$ cat src/rtl/pipe_controller.sv
// Pipelined main/ALU control decoder: decodes op/funct in D and carries control through E/M/W,
// with flush handling and a multicycle multiply sequencer that stalls the pipeline.
module pipe_controller #(
    parameter int MULT_LAT = 4,
    parameter bit EXT_ISA  = 1'b1
) (
    input  logic       clk,
    input  logic       reset_n,
    input  logic [5:0] opD,
    input  logic [5:0] functD,
    input  logic       flushE,
    output logic       branchD,
    output logic       bneD,
    output logic       jumpD,
    output logic       illegalD,
    output logic       regwriteE,
    output logic       memtoregE,
    output logic       memwriteE,
    output logic       alusrcE,
    output logic       regdstE,
    output logic       linkE,
    output logic       multE,
    output logic [2:0] alucontrolE,
    output logic       regwriteM,
    output logic       memtoregM,
    output logic       memwriteM,
    output logic       linkM,
    output logic       regwriteW,
    output logic       memtoregW,
    output logic       linkW,
    output logic       stall_mult
);

    typedef struct packed {
        logic       regwrite;
        logic       memtoreg;
        logic       memwrite;
        logic       alusrc;
        logic       regdst;
        logic       link;
        logic       mult;
        logic [2:0] aluctrl;
    } ctrlE_t;

    typedef struct packed {
        logic regwrite;
        logic memtoreg;
        logic memwrite;
        logic link;
    } ctrlM_t;

    typedef struct packed {
        logic regwrite;
        logic memtoreg;
        logic link;
    } ctrlW_t;

    typedef enum logic {IDLE = 1'b0, BUSY = 1'b1} state_t;

    localparam logic [3:0] LAST_CNT = 4'(MULT_LAT - 1);

    ctrlE_t     w_ctrlD;
    logic       w_branchD;
    logic       w_bneD;
    logic       w_jumpD;
    logic       w_illegalD;
    ctrlE_t     r_ctrlE;
    ctrlM_t     r_ctrlM;
    ctrlW_t     r_ctrlW;
    state_t     r_state;
    state_t     w_stateNext;
    logic [3:0] r_cnt;
    logic [3:0] w_cntNext;
    logic       w_stall;

    // Illegal encodings leave every control at zero so they flow down the pipe as bubbles.
    always_comb begin
        w_ctrlD    = '0;
        w_branchD  = 1'b0;
        w_bneD     = 1'b0;
        w_jumpD    = 1'b0;
        w_illegalD = 1'b0;
        case (opD)
            6'b000000: begin
                w_ctrlD.regwrite = 1'b1;
                w_ctrlD.regdst   = 1'b1;
                case (functD)
                    6'b100000: w_ctrlD.aluctrl = 3'b010;
                    6'b100010: w_ctrlD.aluctrl = 3'b110;
                    6'b100100: w_ctrlD.aluctrl = 3'b000;
                    6'b100101: w_ctrlD.aluctrl = 3'b001;
                    6'b101010: w_ctrlD.aluctrl = 3'b111;
                    6'b011000: begin
                        w_ctrlD.mult    = 1'b1;
                        w_ctrlD.aluctrl = 3'b010;
                    end
                    default: begin
                        w_ctrlD    = '0;
                        w_illegalD = 1'b1;
                    end
                endcase
            end
            6'b100011: begin
                w_ctrlD.regwrite = 1'b1;
                w_ctrlD.alusrc   = 1'b1;
                w_ctrlD.memtoreg = 1'b1;
                w_ctrlD.aluctrl  = 3'b010;
            end
            6'b101011: begin
                w_ctrlD.memwrite = 1'b1;
                w_ctrlD.alusrc   = 1'b1;
                w_ctrlD.aluctrl  = 3'b010;
            end
            6'b000100: begin
                w_branchD       = 1'b1;
                w_ctrlD.aluctrl = 3'b110;
            end
            6'b001000: begin
                w_ctrlD.regwrite = 1'b1;
                w_ctrlD.alusrc   = 1'b1;
                w_ctrlD.aluctrl  = 3'b010;
            end
            6'b000010: w_jumpD = 1'b1;
            6'b000101: begin
                if (EXT_ISA) begin
                    w_branchD       = 1'b1;
                    w_bneD          = 1'b1;
                    w_ctrlD.aluctrl = 3'b110;
                end else begin
                    w_illegalD = 1'b1;
                end
            end
            6'b001100, 6'b001101, 6'b001010: begin
                if (EXT_ISA) begin
                    w_ctrlD.regwrite = 1'b1;
                    w_ctrlD.alusrc   = 1'b1;
                    w_ctrlD.aluctrl  = (opD == 6'b001100) ? 3'b000 :
                                       (opD == 6'b001101) ? 3'b001 : 3'b111;
                end else begin
                    w_illegalD = 1'b1;
                end
            end
            6'b000011: begin
                if (EXT_ISA) begin
                    w_jumpD          = 1'b1;
                    w_ctrlD.regwrite = 1'b1;
                    w_ctrlD.link     = 1'b1;
                end else begin
                    w_illegalD = 1'b1;
                end
            end
            default: w_illegalD = 1'b1;
        endcase
    end

    always_ff @(posedge clk or negedge reset_n) begin
        if (!reset_n) begin
            r_state <= IDLE;
            r_cnt   <= 4'd0;
        end else begin
            r_state <= w_stateNext;
            r_cnt   <= w_cntNext;
        end
    end

    // A flush in any state abandons the multiply, since the mult is squashed out of E.
    always_comb begin
        w_stateNext = r_state;
        w_cntNext   = r_cnt;
        if (flushE) begin
            w_stateNext = IDLE;
            w_cntNext   = 4'd0;
        end else begin
            case (r_state)
                IDLE: begin
                    if (r_ctrlE.mult && (MULT_LAT > 1)) begin
                        w_stateNext = BUSY;
                        w_cntNext   = 4'd1;
                    end
                end
                BUSY: begin
                    if (r_cnt == LAST_CNT) begin
                        w_stateNext = IDLE;
                        w_cntNext   = 4'd0;
                    end else begin
                        w_cntNext = r_cnt + 4'd1;
                    end
                end
            endcase
        end
    end

    always_comb begin
        w_stall = 1'b0;
        case (r_state)
            IDLE: w_stall = r_ctrlE.mult && (MULT_LAT > 1);
            BUSY: w_stall = (r_cnt != LAST_CNT);
        endcase
    end

    always_ff @(posedge clk or negedge reset_n) begin
        if (!reset_n) begin
            r_ctrlE <= '0;
        end else if (flushE) begin
            r_ctrlE <= '0;
        end else if (!w_stall) begin
            r_ctrlE <= w_ctrlD;
        end
    end

    // While the mult holds E, M receives bubbles so nothing downstream is duplicated.
    always_ff @(posedge clk or negedge reset_n) begin
        if (!reset_n) begin
            r_ctrlM <= '0;
            r_ctrlW <= '0;
        end else begin
            r_ctrlM <= w_stall ? '0 : {r_ctrlE.regwrite, r_ctrlE.memtoreg, r_ctrlE.memwrite, r_ctrlE.link};
            r_ctrlW <= {r_ctrlM.regwrite, r_ctrlM.memtoreg, r_ctrlM.link};
        end
    end

    assign branchD     = w_branchD;
    assign bneD        = w_bneD;
    assign jumpD       = w_jumpD;
    assign illegalD    = w_illegalD;
    assign regwriteE   = r_ctrlE.regwrite;
    assign memtoregE   = r_ctrlE.memtoreg;
    assign memwriteE   = r_ctrlE.memwrite;
    assign alusrcE     = r_ctrlE.alusrc;
    assign regdstE     = r_ctrlE.regdst;
    assign linkE       = r_ctrlE.link;
    assign multE       = r_ctrlE.mult;
    assign alucontrolE = r_ctrlE.aluctrl;
    assign regwriteM   = r_ctrlM.regwrite;
    assign memtoregM   = r_ctrlM.memtoreg;
    assign memwriteM   = r_ctrlM.memwrite;
    assign linkM       = r_ctrlM.link;
    assign regwriteW   = r_ctrlW.regwrite;
    assign memtoregW   = r_ctrlW.memtoreg;
    assign linkW       = r_ctrlW.link;
    assign stall_mult  = w_stall;

endmodule
$ cat config.mk
export PLATFORM = asap7
export DESIGN_NAME = pipe_controller
export DESIGN_NICKNAME = d
export VERILOG_FILES = /design/src/rtl/pipe_controller.sv
export SDC_FILE = /design/constraint.sdc
export NUM_CORES = 1
export LEC_CHECK = 0
export BUFFER_PORTS_ARGS = -buffer_cell BUFx2_ASAP7_75t_R
export CAP_MARGIN = 20
export CELL_PAD_IN_SITES_DETAIL_PLACEMENT = 0
export CELL_PAD_IN_SITES_GLOBAL_PLACEMENT = 1
export CORE_MARGIN = 1.5
export CORE_UTILIZATION = 42
export CORNER = BC
export CTS_CLUSTER_SIZE = 28
export DETAILED_ROUTE_END_ITERATION = 6
export GPL_TIMING_DRIVEN = 1
export PLACE_DENSITY_LB_ADDON = 0.1
export SYNTH_ARGS = -nofsm -noshare
export SYNTH_HDL_FRONTEND = slang
export SYNTH_SLANG_ARGS = --single-unit
$ cat constraint.sdc
# times in ps, capacitances in fF
create_clock -name clk -period 230 [get_ports clk]
set_input_delay 46 -clock clk [delete_from_list [all_inputs] [get_ports clk]]
set_output_delay 46 -clock clk [all_outputs]
set_load 1 [all_outputs]
## After elaboration in Yosys (flattened, before gate mapping)

Cells that the tools add are included.

- Add/sub/neg operators: 1
- Equality and inequality tests: 20
- Muxes and demuxes: 30
- Bitwise gates (word level): 1
- Reduce and logical (&&, ||, !) cells: 10

Operator list:

| kind | number |
|---|---|
| 6-bit == test, second input constant | 7 |
| 6-bit by 4-bit == test with 1-bit output, second input constant | 4 |
| 3-bit case mux with 4 select lines | 2 |
| 10-bit two-way mux | 2 |
| 6-bit OR reduction | 3 |
| 4-bit two-way mux | 4 |
| 1-bit case mux with 2 select lines | 8 |
| 6-bit by 2-bit == test with 1-bit output, second input constant | 2 |
| 6-bit by 3-bit == test with 1-bit output, second input constant | 2 |
| 1-bit two-way mux | 10 |
| 10-bit OR reduction | 1 |
| 4-bit case mux with 2 select lines | 1 |
| 6-bit by 5-bit == test with 1-bit output, second input constant | 1 |
| 6-bit zero test | 1 |
| 3-bit two-way mux | 2 |
| 6-bit two-way mux | 1 |
| 2-bit OR reduction | 3 |
| 3-bit OR reduction | 2 |
| 4-bit by 1-bit adder with 4-bit output, second input constant | 1 |
| 4-bit by 2-bit == test with 1-bit output, second input constant | 1 |
| 4-bit by 2-bit != test with 1-bit output, second input constant | 1 |
| 3-bit != test, second input constant | 1 |
| 2-bit != test, second input constant | 1 |
| 1-bit inverter | 1 |

- Flip-flop bits (word level): 22
- Input port bits: 15
- Output and inout bits: 22
- Logic and storage cells: 79

## Logic depth before layout (Yosys ltp)

Gate-level depths: netlist (run 1).

- Depth in word-level cells: 6
- Gate-level depth with buffers: 7
- Mapped depth without buffers: 6

## Least setup slack after synthesis (run 1)

No wires, ideal clock.

- Path type: reg2reg
- Start: reg r_cnt[0]
- End: reg r_ctrlE (netlist bit multE)
- Library setup time: 15.3 ps
- Arrival: 182.6 ps
- Required time: 214.7 ps
- Slack: 32.1 ps
- Stages on the path, launching flop included: 8
- Buffers on the path: 1
- Clock period less this slack: 197.9 ps
- Cell sequence: DFFASRHQNx1 -> NOR2x1 -> AND3x1 -> AO21x1 -> INVx1 -> BUFx3 -> OR4x2 -> AOI21x1

- Cells in the longest elaborated chain, start to end: 3

RTL lines:

| item | RTL line | text |
|---|---|---|
| start: declaration | 72 | `logic [3:0] r_cnt;` |
| start signal: assignment | 162 | `r_cnt <= w_cntNext;` |
| 4-bit by 2-bit != test with 1-bit output | 197 | `BUSY: w_stall = (r_cnt != LAST_CNT);` |
| 1-bit case mux with 2 select lines | 195 | `case (r_state)` |
| named net stall_mult | 31 | `output logic stall_mult` |
| 2-bit != test (no line) | -- |  |
| end signal: assignment | 207 | `r_ctrlE <= w_ctrlD;` |
| end: declaration | 67 | `ctrlE_t r_ctrlE;` |

The timed path passes the listed nets, and every way through them passes these cells.
A chain may end at the register's enable or synchronous reset.

## Worst setup path in the final report (run 1)

- Start: reg r_cnt[0]
- End: out stall_mult

- Cells in the longest elaborated chain, start to end: 2

RTL lines:

| item | RTL line |
|---|---|
| 4-bit by 2-bit != test with 1-bit output | 197 |
| 1-bit case mux with 2 select lines | 195 |
| end: declaration | 31 |

No other way between the ends.

==> summary.txt, run 1 <==
Layout
  – Max reg flops: 4
  – Non-Filler Instances: 274
  – Fraction of layout cells with a size suffix above 1: 40.2%
  – Commonest non-fill, non-tap cell in the layout: BUFx2
  – Post-layout util: 55.7%
  – Commonest non-fill, non-tap cells in the layout: 39 x BUFx2, 32 x INVx1, 22 x DFFASRHQNx1, 22 x TIEHIx1, 11 x AND2x2
  – Diode count: 0
  – Synth-to-layout area growth: 26.5%
  – Largest reg by FF count: r_cnt
  – Layout Nets: 240

Worst setup path
  – Setup CP Type: flop to output pin
  – R2R Setup Slk: 54 ps
  – Reg-to-Reg Start: r_cnt[0]
  – CP startpoint kind: flop
  – Crit path DAT: 176 ps
  – Reg2reg end: linkE
  – Worst EP required: roughly 180 ps
  – Reg2reg path depth: 6
  – CP Capture Type: output pin
  – CP Max Fanout: 12

Clock network
  – CTS Buf Count: 3
  – Cts hold-fix bufs: 0
  – Max clock buf depth: 2
  – Worst skew pair latency: 36 ps
  – H-tree level count: 1
  – CTS tree: done
  – Clock transition at path regs: 29 ps
  – CTS Sinks: 22
  – Root buffer cell: BUFx2

Placement
  – Inst Count DP: 269
  – Post-placement worst setup slack: approximately 11 ps
  – RD Place Congestion: about 0.5
  – Detail Placement HPWL: 335 um
  – I/O Buffers: 36

Floorplanning
  – Initial Utilization: 44.1%
  – Area of the die: between 100 and 150 um^2
  – DIE HEIGHT: 10.0 um
  – Row count: 25
  – Core area: 47.0 um^2
  – Die W: 10.0 um
  – Io pins: 37

Timing
  – Setup TNS: 0 ps
  – RSZ-0062 raised after global routing: false
  – Slew @ Worst Pin: 70.9 ps
  – Setup Viol. Count Final: 0
  – Max-slew headroom: 77.9%
  – Final WS setup: ~8.3 ps
  – Final Hold Viols: 0
  – Period Utilization, post-route: 96.4%
  – Max frequency: 4510 MHz
  – Slew Limit Fails: 0
  – Final min period: approximately 220 ps
  – Clk_skew: 3.42 ps

GRT
  – Vias in the first global route: about 1500
  – Largest net degree at the start of global routing: 23
  – Total GRT Usage: 5.11%
  – GRT overflow: 0
  – First-pass GRT wire length: 672 um

Pwr
  – Combinational Power Share: 24.8%
  – Pwr Density: 7490 nW/um^2
  – VDD IR max: about 2.1 mV
  – Clk pwr share: between 30% and 40%
  – Sw power: 0.0756 mW
  – Final Power: 0.196 mW
  – Leakage: 13.6 nW
  – Sequential group share of total power: 41.3%
  – Sw Share: between 30% and 40%
  – Power Internal: 0.121 mW

Synth
  – Syn avg cell area: about 0.13 um^2
  – Synthesized area: 20.7 um^2
  – Ys Warns: 1
  – Top FF cell, synth: DFFASRHQNx1
  – Cells after synthesis: 161
  – FFs w/ async S/R, synth: 100%
  – Synth unique cells: 32
  – Seq/Total Area, Yosys: 40.3%
  – Synthesis-stage register bit count: 22

Route
  – Vias: approximately 1600
  – Antenna Nets Post-Route: 0
  – Vias per inst: a little under 6
  – Drt drc: 0
  – 1st-iter DRT viols: 12
  – WL final: 412 um
  – DRT Pass-1 Iters: 2
  – Average wire per standard cell: 1.50 um

Run
  – Max capacitance violation total: 0

Status
  – Outcome: complete, no violations

Worst hold path
  – Min-delay worst type: input pin to async pin
-- worst max-delay path, stage by stage (launching register included) --
cell and delay, ps:
DFFASRHQNx1 49, NOR2x1 14, AND3x4 24, AO21x2 20
INVx3 13, BUFx2 17
-- through the flow --
step | instance area [um^2] | hold WS (ps)
global placement | 25.6 | 32.6
detailed placement | 25.6 | 33.3
finish | 26.2 | 15.4
CTS | 26.1 | 15.8
global route | 26.2 | 13.8
floorplan | 21.6 | 29.1
-- cell families (layout without fill, tap and decap cells) --
family / after synthesis / after routing / share of synthesized area (%)
compound gates: 35 / 35 / 19.9
flops: 22 / 22 / 40.3
buf+inv: 42 / 84 / 11.3
xor+xnor: 1 / 1 / 0.774
simple gates: 60 / 60 / 27.5
other cells: 1 / 22 / 0.211
-- per-layer routing --
metal / up-vias / global-route usage [%] / wire length, um
M1: 643 / - / -
M2: 876 / 10.9 / 159
M3: 66 / 10.4 / 203
M4: 18 / 1.58 / 31
M5: 0 / 1.93 / 17
M6: 0 / 0 / 0
M7: - / 0 / 0
-- how the worst max path moves through the flow --
stage,startpoint,end,cells past startpoint
2_1_floorplan,r_cnt[0],multE,7
3_3_place_gp,functD[5],illegalD,7
3_5_place_dp,functD[5],illegalD,7
4_1_cts,r_state,stall_mult,5
5_1_grt,r_cnt[0],stall_mult,5
6_report,r_cnt[0],stall_mult,5
-- synthesized netlist by cell type, types with 2 or more instances --
master / instances / area share (%)
INVx1: 34 / 7.2
DFFASRHQNx1: 22 / 40
AND2x2: 11 / 4.6
NOR2x1: 9 / 3.8
OR3x1: 9 / 3.8
AO21x1: 7 / 3.0
OA21x2: 7 / 3.4
OA211x2: 6 / 3.4
OR4x1: 6 / 3.0
NAND2x1: 5 / 2.1
OR4x2: 5 / 2.8
AND3x1: 4 / 1.7
OAI21x1: 4 / 2.3
AND4x1: 3 / 1.5
AOI211x1: 3 / 2.5
AOI21x1: 3 / 1.7
BUFx2: 3 / 1.1
OR2x2: 3 / 1.3
BUFx3: 2 / 0.84
BUFx6f: 2 / 1.4
OR5x1: 2 / 1.1
-- final cells by class --
| cell class | instances | area, um^2 |
|---|---|---|
| fill | 292 | 20.8 |
| multi-input combinational | 96 | 10.1 |
| sequential | 22 | 8.34 |
| tap | 50 | 1.46 |
| clock buffer | 3 | 0.219 |
| tie | 22 | 0.962 |
| inverter | 34 | 1.53 |
| timing repair buffer | 46 | 3.50 |
| clock inverter | 1 | 0.0729 |
-- timing repair --
action	4_1_cts	5_1_grt
setup buffers	1	0
endpoints found under the setup margin	1	1
resized for setup	2	3
pin swaps	0	1
-- power groups by stage --
stage | combinational, mW | clock, mW | sequential [mW]
global placement | 0.0482 | 0 | 0.0838
detailed placement | 0.0488 | 0 | 0.0838
CTS | 0.0489 | 0.0678 | 0.0810
floorplan | 0.0338 | 0 | 0.0837
finish | 0.0487 | 0.0665 | 0.0810
global route | 0.0515 | 0.0722 | 0.0811
No activity file was read; power rests on OpenSTA's default activity.
==> run 2, diff against run 1 <==
BUFFER_PORTS_ARGS = unset   (was -buffer_cell BUFx2_ASAP7_75t_R)
CORE_UTILIZATION = 48   (was 42)
DONT_BUFFER_PORTS = 1   (was unset)
==> run 2 against run 1 <==
Effect of this change:
- total power is 10% lower
- clock power is 2% lower
- final area fell by 13%
- setup slack lost 0.35 ps
- die area decreased by 8.9%
- clock skew down 0.49 ps
- non-clock buffer count down 40
- core utilization grew 0.76 points
- clock-buffer cell count unchanged
- global-route usage barely moved
==> summary.txt, run 2 (synthesized netlist as in run 1, its figures left out) <==
Placement
  – Inst Count DP: 222 (was 269)
  – I/O Buffers: 0 (was 36)
  – RD Place Congestion: 0.513 (was 0.501)
  – Detail Placement HPWL: 303 um (was 335 um)
  – DP Area: 22.3 um^2 (was 25.6 um^2)

Layout
  – Fraction of layout cells with a size suffix above 1: 25.5% (was 40.2%)
  – Multi-input logic area: 9.99 um^2 (was 10.1 um^2)
  – Fill cell count: 246 (was 292)
  – Largest reg by FF count: r_cnt (unchanged)
  – Max reg flops: 4 (unchanged)
  – Layout Nets: 200 (was 240)
  – Commonest non-fill, non-tap cell in the layout: INVx1 (was BUFx2)
  – Final instance area: 22.9 um^2 (was 26.2 um^2)
  – Reg area: 8.34 um^2 (unchanged)
  – Commonest non-fill, non-tap cells in the layout: 33 x INVx1, 22 x DFFASRHQNx1, 22 x TIEHIx1 (was 39 x BUFx2, 32 x INVx1, 22 x DFFASRHQNx1, 22 x TIEHIx1, 11 x AND2x2)
  – Non-Filler Instances: 230 (was 274)
  – Synth-to-layout area growth: 10.6% (was 26.5%)
  – Diode count: 0 (unchanged)

Floorplanning
  – DIE HEIGHT: 9.57 um (was 10.0 um)
  – Initial Utilization: 51.1% (was 44.1%)
  – Core area: 40.6 um^2 (was 47.0 um^2)
  – Area of the die: 91.6 um^2 (was 100 um^2)
  – Die W: 9.57 um (was 10.0 um)
  – Io pins: 37 (unchanged)
  – Row count: 23 (was 25)

Route
  – Antenna Nets Post-Route: 0 (unchanged)
  – Vias per inst: 6.28 (was 5.85)
  – 1st-iter DRT viols: 18 (was 12)
  – Drt drc: 0 (unchanged)
  – Average wire per standard cell: 1.67 um (was 1.50 um)
  – DRT Pass-1 Iters: 2 (unchanged)
  – Vias: 1444 (was 1603)
  – WL final: 383 um (was 412 um)

Pwr
  – VDD IR max: 2.89 mV (was 2.08 mV)
  – Pwr Density: 7710 nW/um^2 (was 7490 nW/um^2)
  – Final Power: 0.177 mW (was 0.196 mW)
  – Leakage: 11.0 nW (was 13.6 nW)

Timing
  – Slew Limit Fails: 0 (unchanged)
  – Setup TNS: 0 ps (unchanged)
  – Setup Viol. Count Final: 0 (unchanged)
  – Final Hold Viols: 0 (unchanged)
  – Max-slew headroom: 79.1% (was 77.9%)
  – RSZ-0062 raised after global routing: false (unchanged)
  – Slew @ Worst Pin: 67.0 ps (was 70.9 ps)
  – Clk_skew: 2.93 ps (was 3.42 ps)
  – Final min period: 222 ps (about the same)
  – Period Utilization, post-route: 96.6% (was 96.4%)
  – Max frequency: 4500 MHz (was 4510 MHz)

GRT
  – GRT overflow: 0 (unchanged)
  – Vias in the first global route: 1352 (was 1488)
  – First-pass GRT wire length: 611 um (was 672 um)
  – Largest net degree at the start of global routing: 23 (unchanged)
  – Total GRT Usage: 5.14% (was 5.11%)

Worst setup path
  – Worst EP required: 184 ps (about the same)
  – CP Max Fanout: 13 (was 12)
  – CP max stage cell: DFFASRHQNx1 (unchanged)
  – CP Capture Type: output pin (unchanged)
  – Slowest stage delay, CP: 55 ps (was 49 ps)
  – Setup CP Type: flop to output pin (unchanged)
  – CP startpoint kind: flop (unchanged)
  – Top Family by Delay on Critical Path: flip-flops (unchanged)
  – Buffers & Inverters on Critical Path: 2 (unchanged)
  – Crit path DAT: 176 ps (about the same)
  – Crit-path cells: INVx1 > AND3x1 > AO21x1 > INVx2 (was NOR2x1 > AND3x4 > AO21x2 > INVx3 > BUFx2)

Run
  – Max capacitance violation total: 0 (unchanged)

Clock network
  – Worst skew pair latency: 35 ps (was 36 ps)
  – Max clock buf depth: 2 (unchanged)
  – H-tree level count: 1 (unchanged)
  – Root buffer cell: BUFx2 (unchanged)
  – CTS Buf Count: 3 (unchanged)
  – CTS tree: done (unchanged)
  – Clock transition at path regs: 28 ps (was 29 ps)
  – CTS Sinks: 22 (unchanged)

Status
  – Outcome: complete, no violations (unchanged)

Worst hold path
  – Min-delay worst type: input pin to flop (was input pin to async pin)
-- run 2: where the power goes --
| part | leakage, nW | internal (mW) | total (mW) | switching (mW) |
|---|---|---|---|---|
| Combinational | 8.58 | 0.0125 | 0.0305 | 0.0180 |
| Sequential | 2.20 | 0.0805 | 0.0810 | 0.000531 |
| Clock | 0.179 | 0.0204 | 0.0651 | 0.0448 |
-- run 2: worst paths after layout --
| kind | from | endpoint | slack, ps | cells after the start |
|---|---|---|---|---|
| min in group asynchronous | reset_n | r_cnt[2] | 17 | 1 |
| max in group asynchronous | reset_n | memwriteE | 199 | 1 |
| min | flushE | r_cnt[3] | 2 | 1 |
| min reg2reg | memtoregM | memtoregW | 35 | 1 |
| max reg2reg | r_state | memtoregE | 35 | 6 |
| max | r_state | stall_mult | 8 | 4 |
-- run 2: timing repair --
item                                   in CTS  in global routing
hold buffers                                1                  1
setup buffers                               0                  2
gates resized for setup                     1                  0
setup endpoints to repair                   1                  1
endpoints found under the hold margin      22                  4
-- run 2: cell type report --
| type | instances | share of cell area [%] |
|---|---|---|
| tie | 22 | 4.20 |
| clock inverter | 1 | 0.318 |
| multi-input combinational | 96 | 43.6 |
| timing repair buffer | 6 | 2.16 |
| sequential | 22 | 36.4 |
| clock buffer | 3 | 0.954 |
| tap | 46 | 5.85 |
| inverter | 34 | 6.55 |
-- run 2: worst register-to-register path: stages, from the launching register on --
cell and delay, ps:
DFFASRHQNx1 55, INVx1 19, AND3x1 25, AO21x1 20, INVx2 18, OR4x1 35, AOI21x1 9
-- run 2: per-layer routing --
layer  up-vias  wire length (um)  global-route usage, %
M2         766               135                   10.7
M6           0                 0                      0
M3          99               179                   10.2
M5           0                18                   1.65
M1         563                 -                      -
M7           -                 0                      0
M4          16                50                   2.55
-- run 2: metrics by stage --
stage / hold slack [ps] / util, % / worst slack, ps
floorplan: 29.1 / - / 32.1
CTS: 0.337 / 55.9 / 5.33
global placement: 29.7 / 54.9 / 24.7
detailed placement: 29.7 / 54.9 / 19.8
finish: 2.00 / 56.5 / 7.93
global route: -0.00807 / 56.5 / 2.20
==> run 3, diff against run 2 <==
CORE_UTILIZATION = 50   (was 48)
clock period = 260 ps   (was 230 ps; I/O delays follow)
==> run 3 against run 2 <==
Effect of this change:
- first-iteration DRC count fell by 39%
- core utilization rose by 0.55 points
- total power fell by 12%
- via count fell by 1.5%
- hold slack improved by 4.8 ps
- flip-flop and latch count did not move
- critical path type unchanged
- critical endpoint unchanged
- highest routed layer unchanged
==> summary.txt, run 3 (synthesized netlist as in run 1, its figures left out) <==
Status
  – Outcome: complete, no violations (unchanged)

Worst setup path
  – Setup crit end: stall_mult (unchanged)
  – CP Max Fanout: 13 (unchanged)
  – Setup CP Type: flop to output pin (unchanged)
  – Reg2reg end: multE (was memtoregE)
  – Cell count along the critical path: 4 (unchanged)
  – CP startpoint kind: flop (unchanged)
  – Beginning of the critical path: r_cnt[0] (was r_state)
  – Buffers & Inverters on Critical Path: 1 (was 2)
  – Top Family by Delay on Critical Path: flip-flops (unchanged)
  – Crit path DAT: 192 ps (was 176 ps)
  – Crit-path cells: NOR2x1 > AND3x1 > AO21x1 > INVx1 (was INVx1 > AND3x1 > AO21x1 > INVx2)
  – Reg-to-Reg Start: r_cnt[0] (was r_state)
  – R2R Setup Slk: 46 ps (was 35 ps)
  – CP max stage cell: DFFASRHQNx1 (unchanged)
  – Slowest stage delay, CP: 61 ps (was 55 ps)
  – CP Capture Type: output pin (unchanged)
  – Worst EP required: 208 ps (was 184 ps)
  – Reg2reg path depth: 6 (unchanged)

Layout
  – Commonest non-fill, non-tap cell in the layout: INVx1 (unchanged)
  – Commonest non-fill, non-tap cells in the layout: 34 x INVx1, 22 x DFFASRHQNx1, 22 x TIEHIx1 (was 33 x INVx1, 22 x DFFASRHQNx1, 22 x TIEHIx1)
  – Diode count: 0 (unchanged)
  – Synth-to-layout area growth: 8.94% (was 10.6%)
  – Layout Nets: 196 (was 200)
  – Fraction of layout cells with a size suffix above 1: 23.3% (was 25.5%)
  – Largest reg by FF count: r_cnt (unchanged)
  – Max reg flops: 4 (unchanged)

Pwr
  – Pwr Density: 6880 nW/um^2 (was 7710 nW/um^2)
  – VDD IR max: 2.65 mV (was 2.89 mV)
  – Leakage: 10.4 nW (was 11.0 nW)

GRT
  – Largest net degree at the start of global routing: 23 (unchanged)
  – Total GRT Usage: 5.33% (was 5.14%)
  – GRT overflow: 0 (unchanged)
  – First-pass GRT wire length: 620 um (was 611 um)
  – Vias in the first global route: 1347 (was 1352)

Clock network
  – Max clock buf depth: 2 (unchanged)
  – CTS Sinks: 22 (unchanged)
  – CTS Buf Count: 3 (unchanged)
  – Root buffer cell: BUFx2 (unchanged)
  – Post-CTS setup buffer count: 0 (unchanged)
  – Clock transition at path regs: 27 ps (was 28 ps)
  – H-tree level count: 1 (unchanged)
  – Worst skew pair latency: 35 ps (about the same)
  – CTS tree: done (unchanged)

Timing
  – Max frequency: 4100 MHz
  – RSZ-0062 raised after global routing: false (unchanged)
  – Clk_skew: 2.37 ps (was 2.93 ps)
  – Final Hold Viols: 0 (unchanged)
  – Setup TNS: 0 ps (unchanged)
  – Slew @ Worst Pin: 71.9 ps (was 67.0 ps)
  – Slew Limit Fails: 0 (unchanged)
  – Setup Viol. Count Final: 0 (unchanged)
  – Final WS setup: 16.1 ps (was 7.93 ps)
  – Final min period: 244 ps
  – Period Utilization, post-route: 93.8%
  – Max-slew headroom: 77.5% (was 79.1%)

Floorplanning
  – Area of the die: 89.1 um^2 (was 91.6 um^2)
  – Core area: 39.6 um^2 (was 40.6 um^2)
  – Row count: 23 (unchanged)
  – Io pins: 37 (unchanged)
  – Die W: 9.44 um (was 9.57 um)
  – Initial Utilization: 52.4% (was 51.1%)
  – DIE HEIGHT: 9.44 um (was 9.57 um)

Route
  – WL final: 383 um (unchanged)
  – Vias per inst: 6.30 (was 6.28)
  – M4 WL: 46 um (was 50 um)
  – Max Used Layer: M5 (unchanged)
  – DRT Pass-1 Iters: 3 (was 2)
  – Vias: 1423 (was 1444)
  – 1st-iter DRT viols: 11 (was 18)
  – Average wire per standard cell: 1.69 um (was 1.67 um)
  – DR WL M3: 184 um (was 179 um)
  – Antenna Nets Post-Route: 0 (unchanged)
  – M2 WL: 135 um (unchanged)
  – Drt drc: 0 (unchanged)

Placement
  – I/O Buffers: 0 (unchanged)
  – RD Place Congestion: 0.521 (was 0.513)
  – Detail Placement HPWL: 307 um (was 303 um)
  – Post-placement worst setup slack: 49.6 ps (was 19.8 ps)

Worst hold path
  – Min-delay worst type: input pin to flop (unchanged)
  – Worst hold start: flushE (unchanged)

Run
  – Max capacitance violation total: 0 (unchanged)
-- run 3: cell count changes in the layout (fill, tap and decap cells not counted), sizes merged --
cell / delta
BUF: -4
-- run 3: what timing repair did --
item                                   in CTS  in global routing
endpoints found under the hold margin      22                  0
hold buffers                                1                  0
gates resized for setup                     0                  0
-- run 3: worst min-delay path by stage --
stage / endpoint / slack, ps / cells past startpoint
global placement: memtoregW / 36 / 1
detailed placement: r_cnt[1] / 36 / 0
global route: memtoregE / 5 / 1
finish: multE / 7 / 1
floorplan: linkW / 34 / 1
CTS: memtoregE / 6 / 1
-- run 3: report_power, final --
group          internal, mW  total, mW  switching (mW)  leakage (nW)
clock                0.0180     0.0575          0.0395         0.179
combinational        0.0108     0.0261          0.0153          8.05
sequential           0.0712     0.0717        0.000487          2.20
total                 0.100      0.155          0.0553          10.4
-- run 3: metal layers --
layer  up-vias  global-route usage (%)
M3          89                    10.9
M1         555                       -
M2         761                    10.8
M4          18                    2.34
M5           0                    1.86
M7           -                       0
M6           0                       0
-- run 3: through the flow --
step | util, % | hold slack [ps] | power, mW | instance area (um^2) | cells
finish | 57.0 | 6.79 | 0.155 | 22.6 | 226
global route | 57.0 | 4.63 | 0.162 | 22.6 | 226
CTS | 57.0 | 6.39 | 0.157 | 22.6 | 226
detailed placement | 56.1 | 35.7 | 0.0977 | 22.2 | 221
global placement | 56.1 | 35.6 | 0.0975 | 22.2 | 221
floorplan | - | 34.3 | 0.104 | 21.6 | 182
-- run 3: final cells by class --
cell class                 count  area [um^2]
sequential                    22         8.34
multi-input combinational     96         9.99
tap                           46         1.34
clock inverter                 1       0.0729
timing repair buffer           2        0.160
tie                           22        0.962
inverter                      34         1.49
clock buffer                   3        0.219
fill                         220         17.0
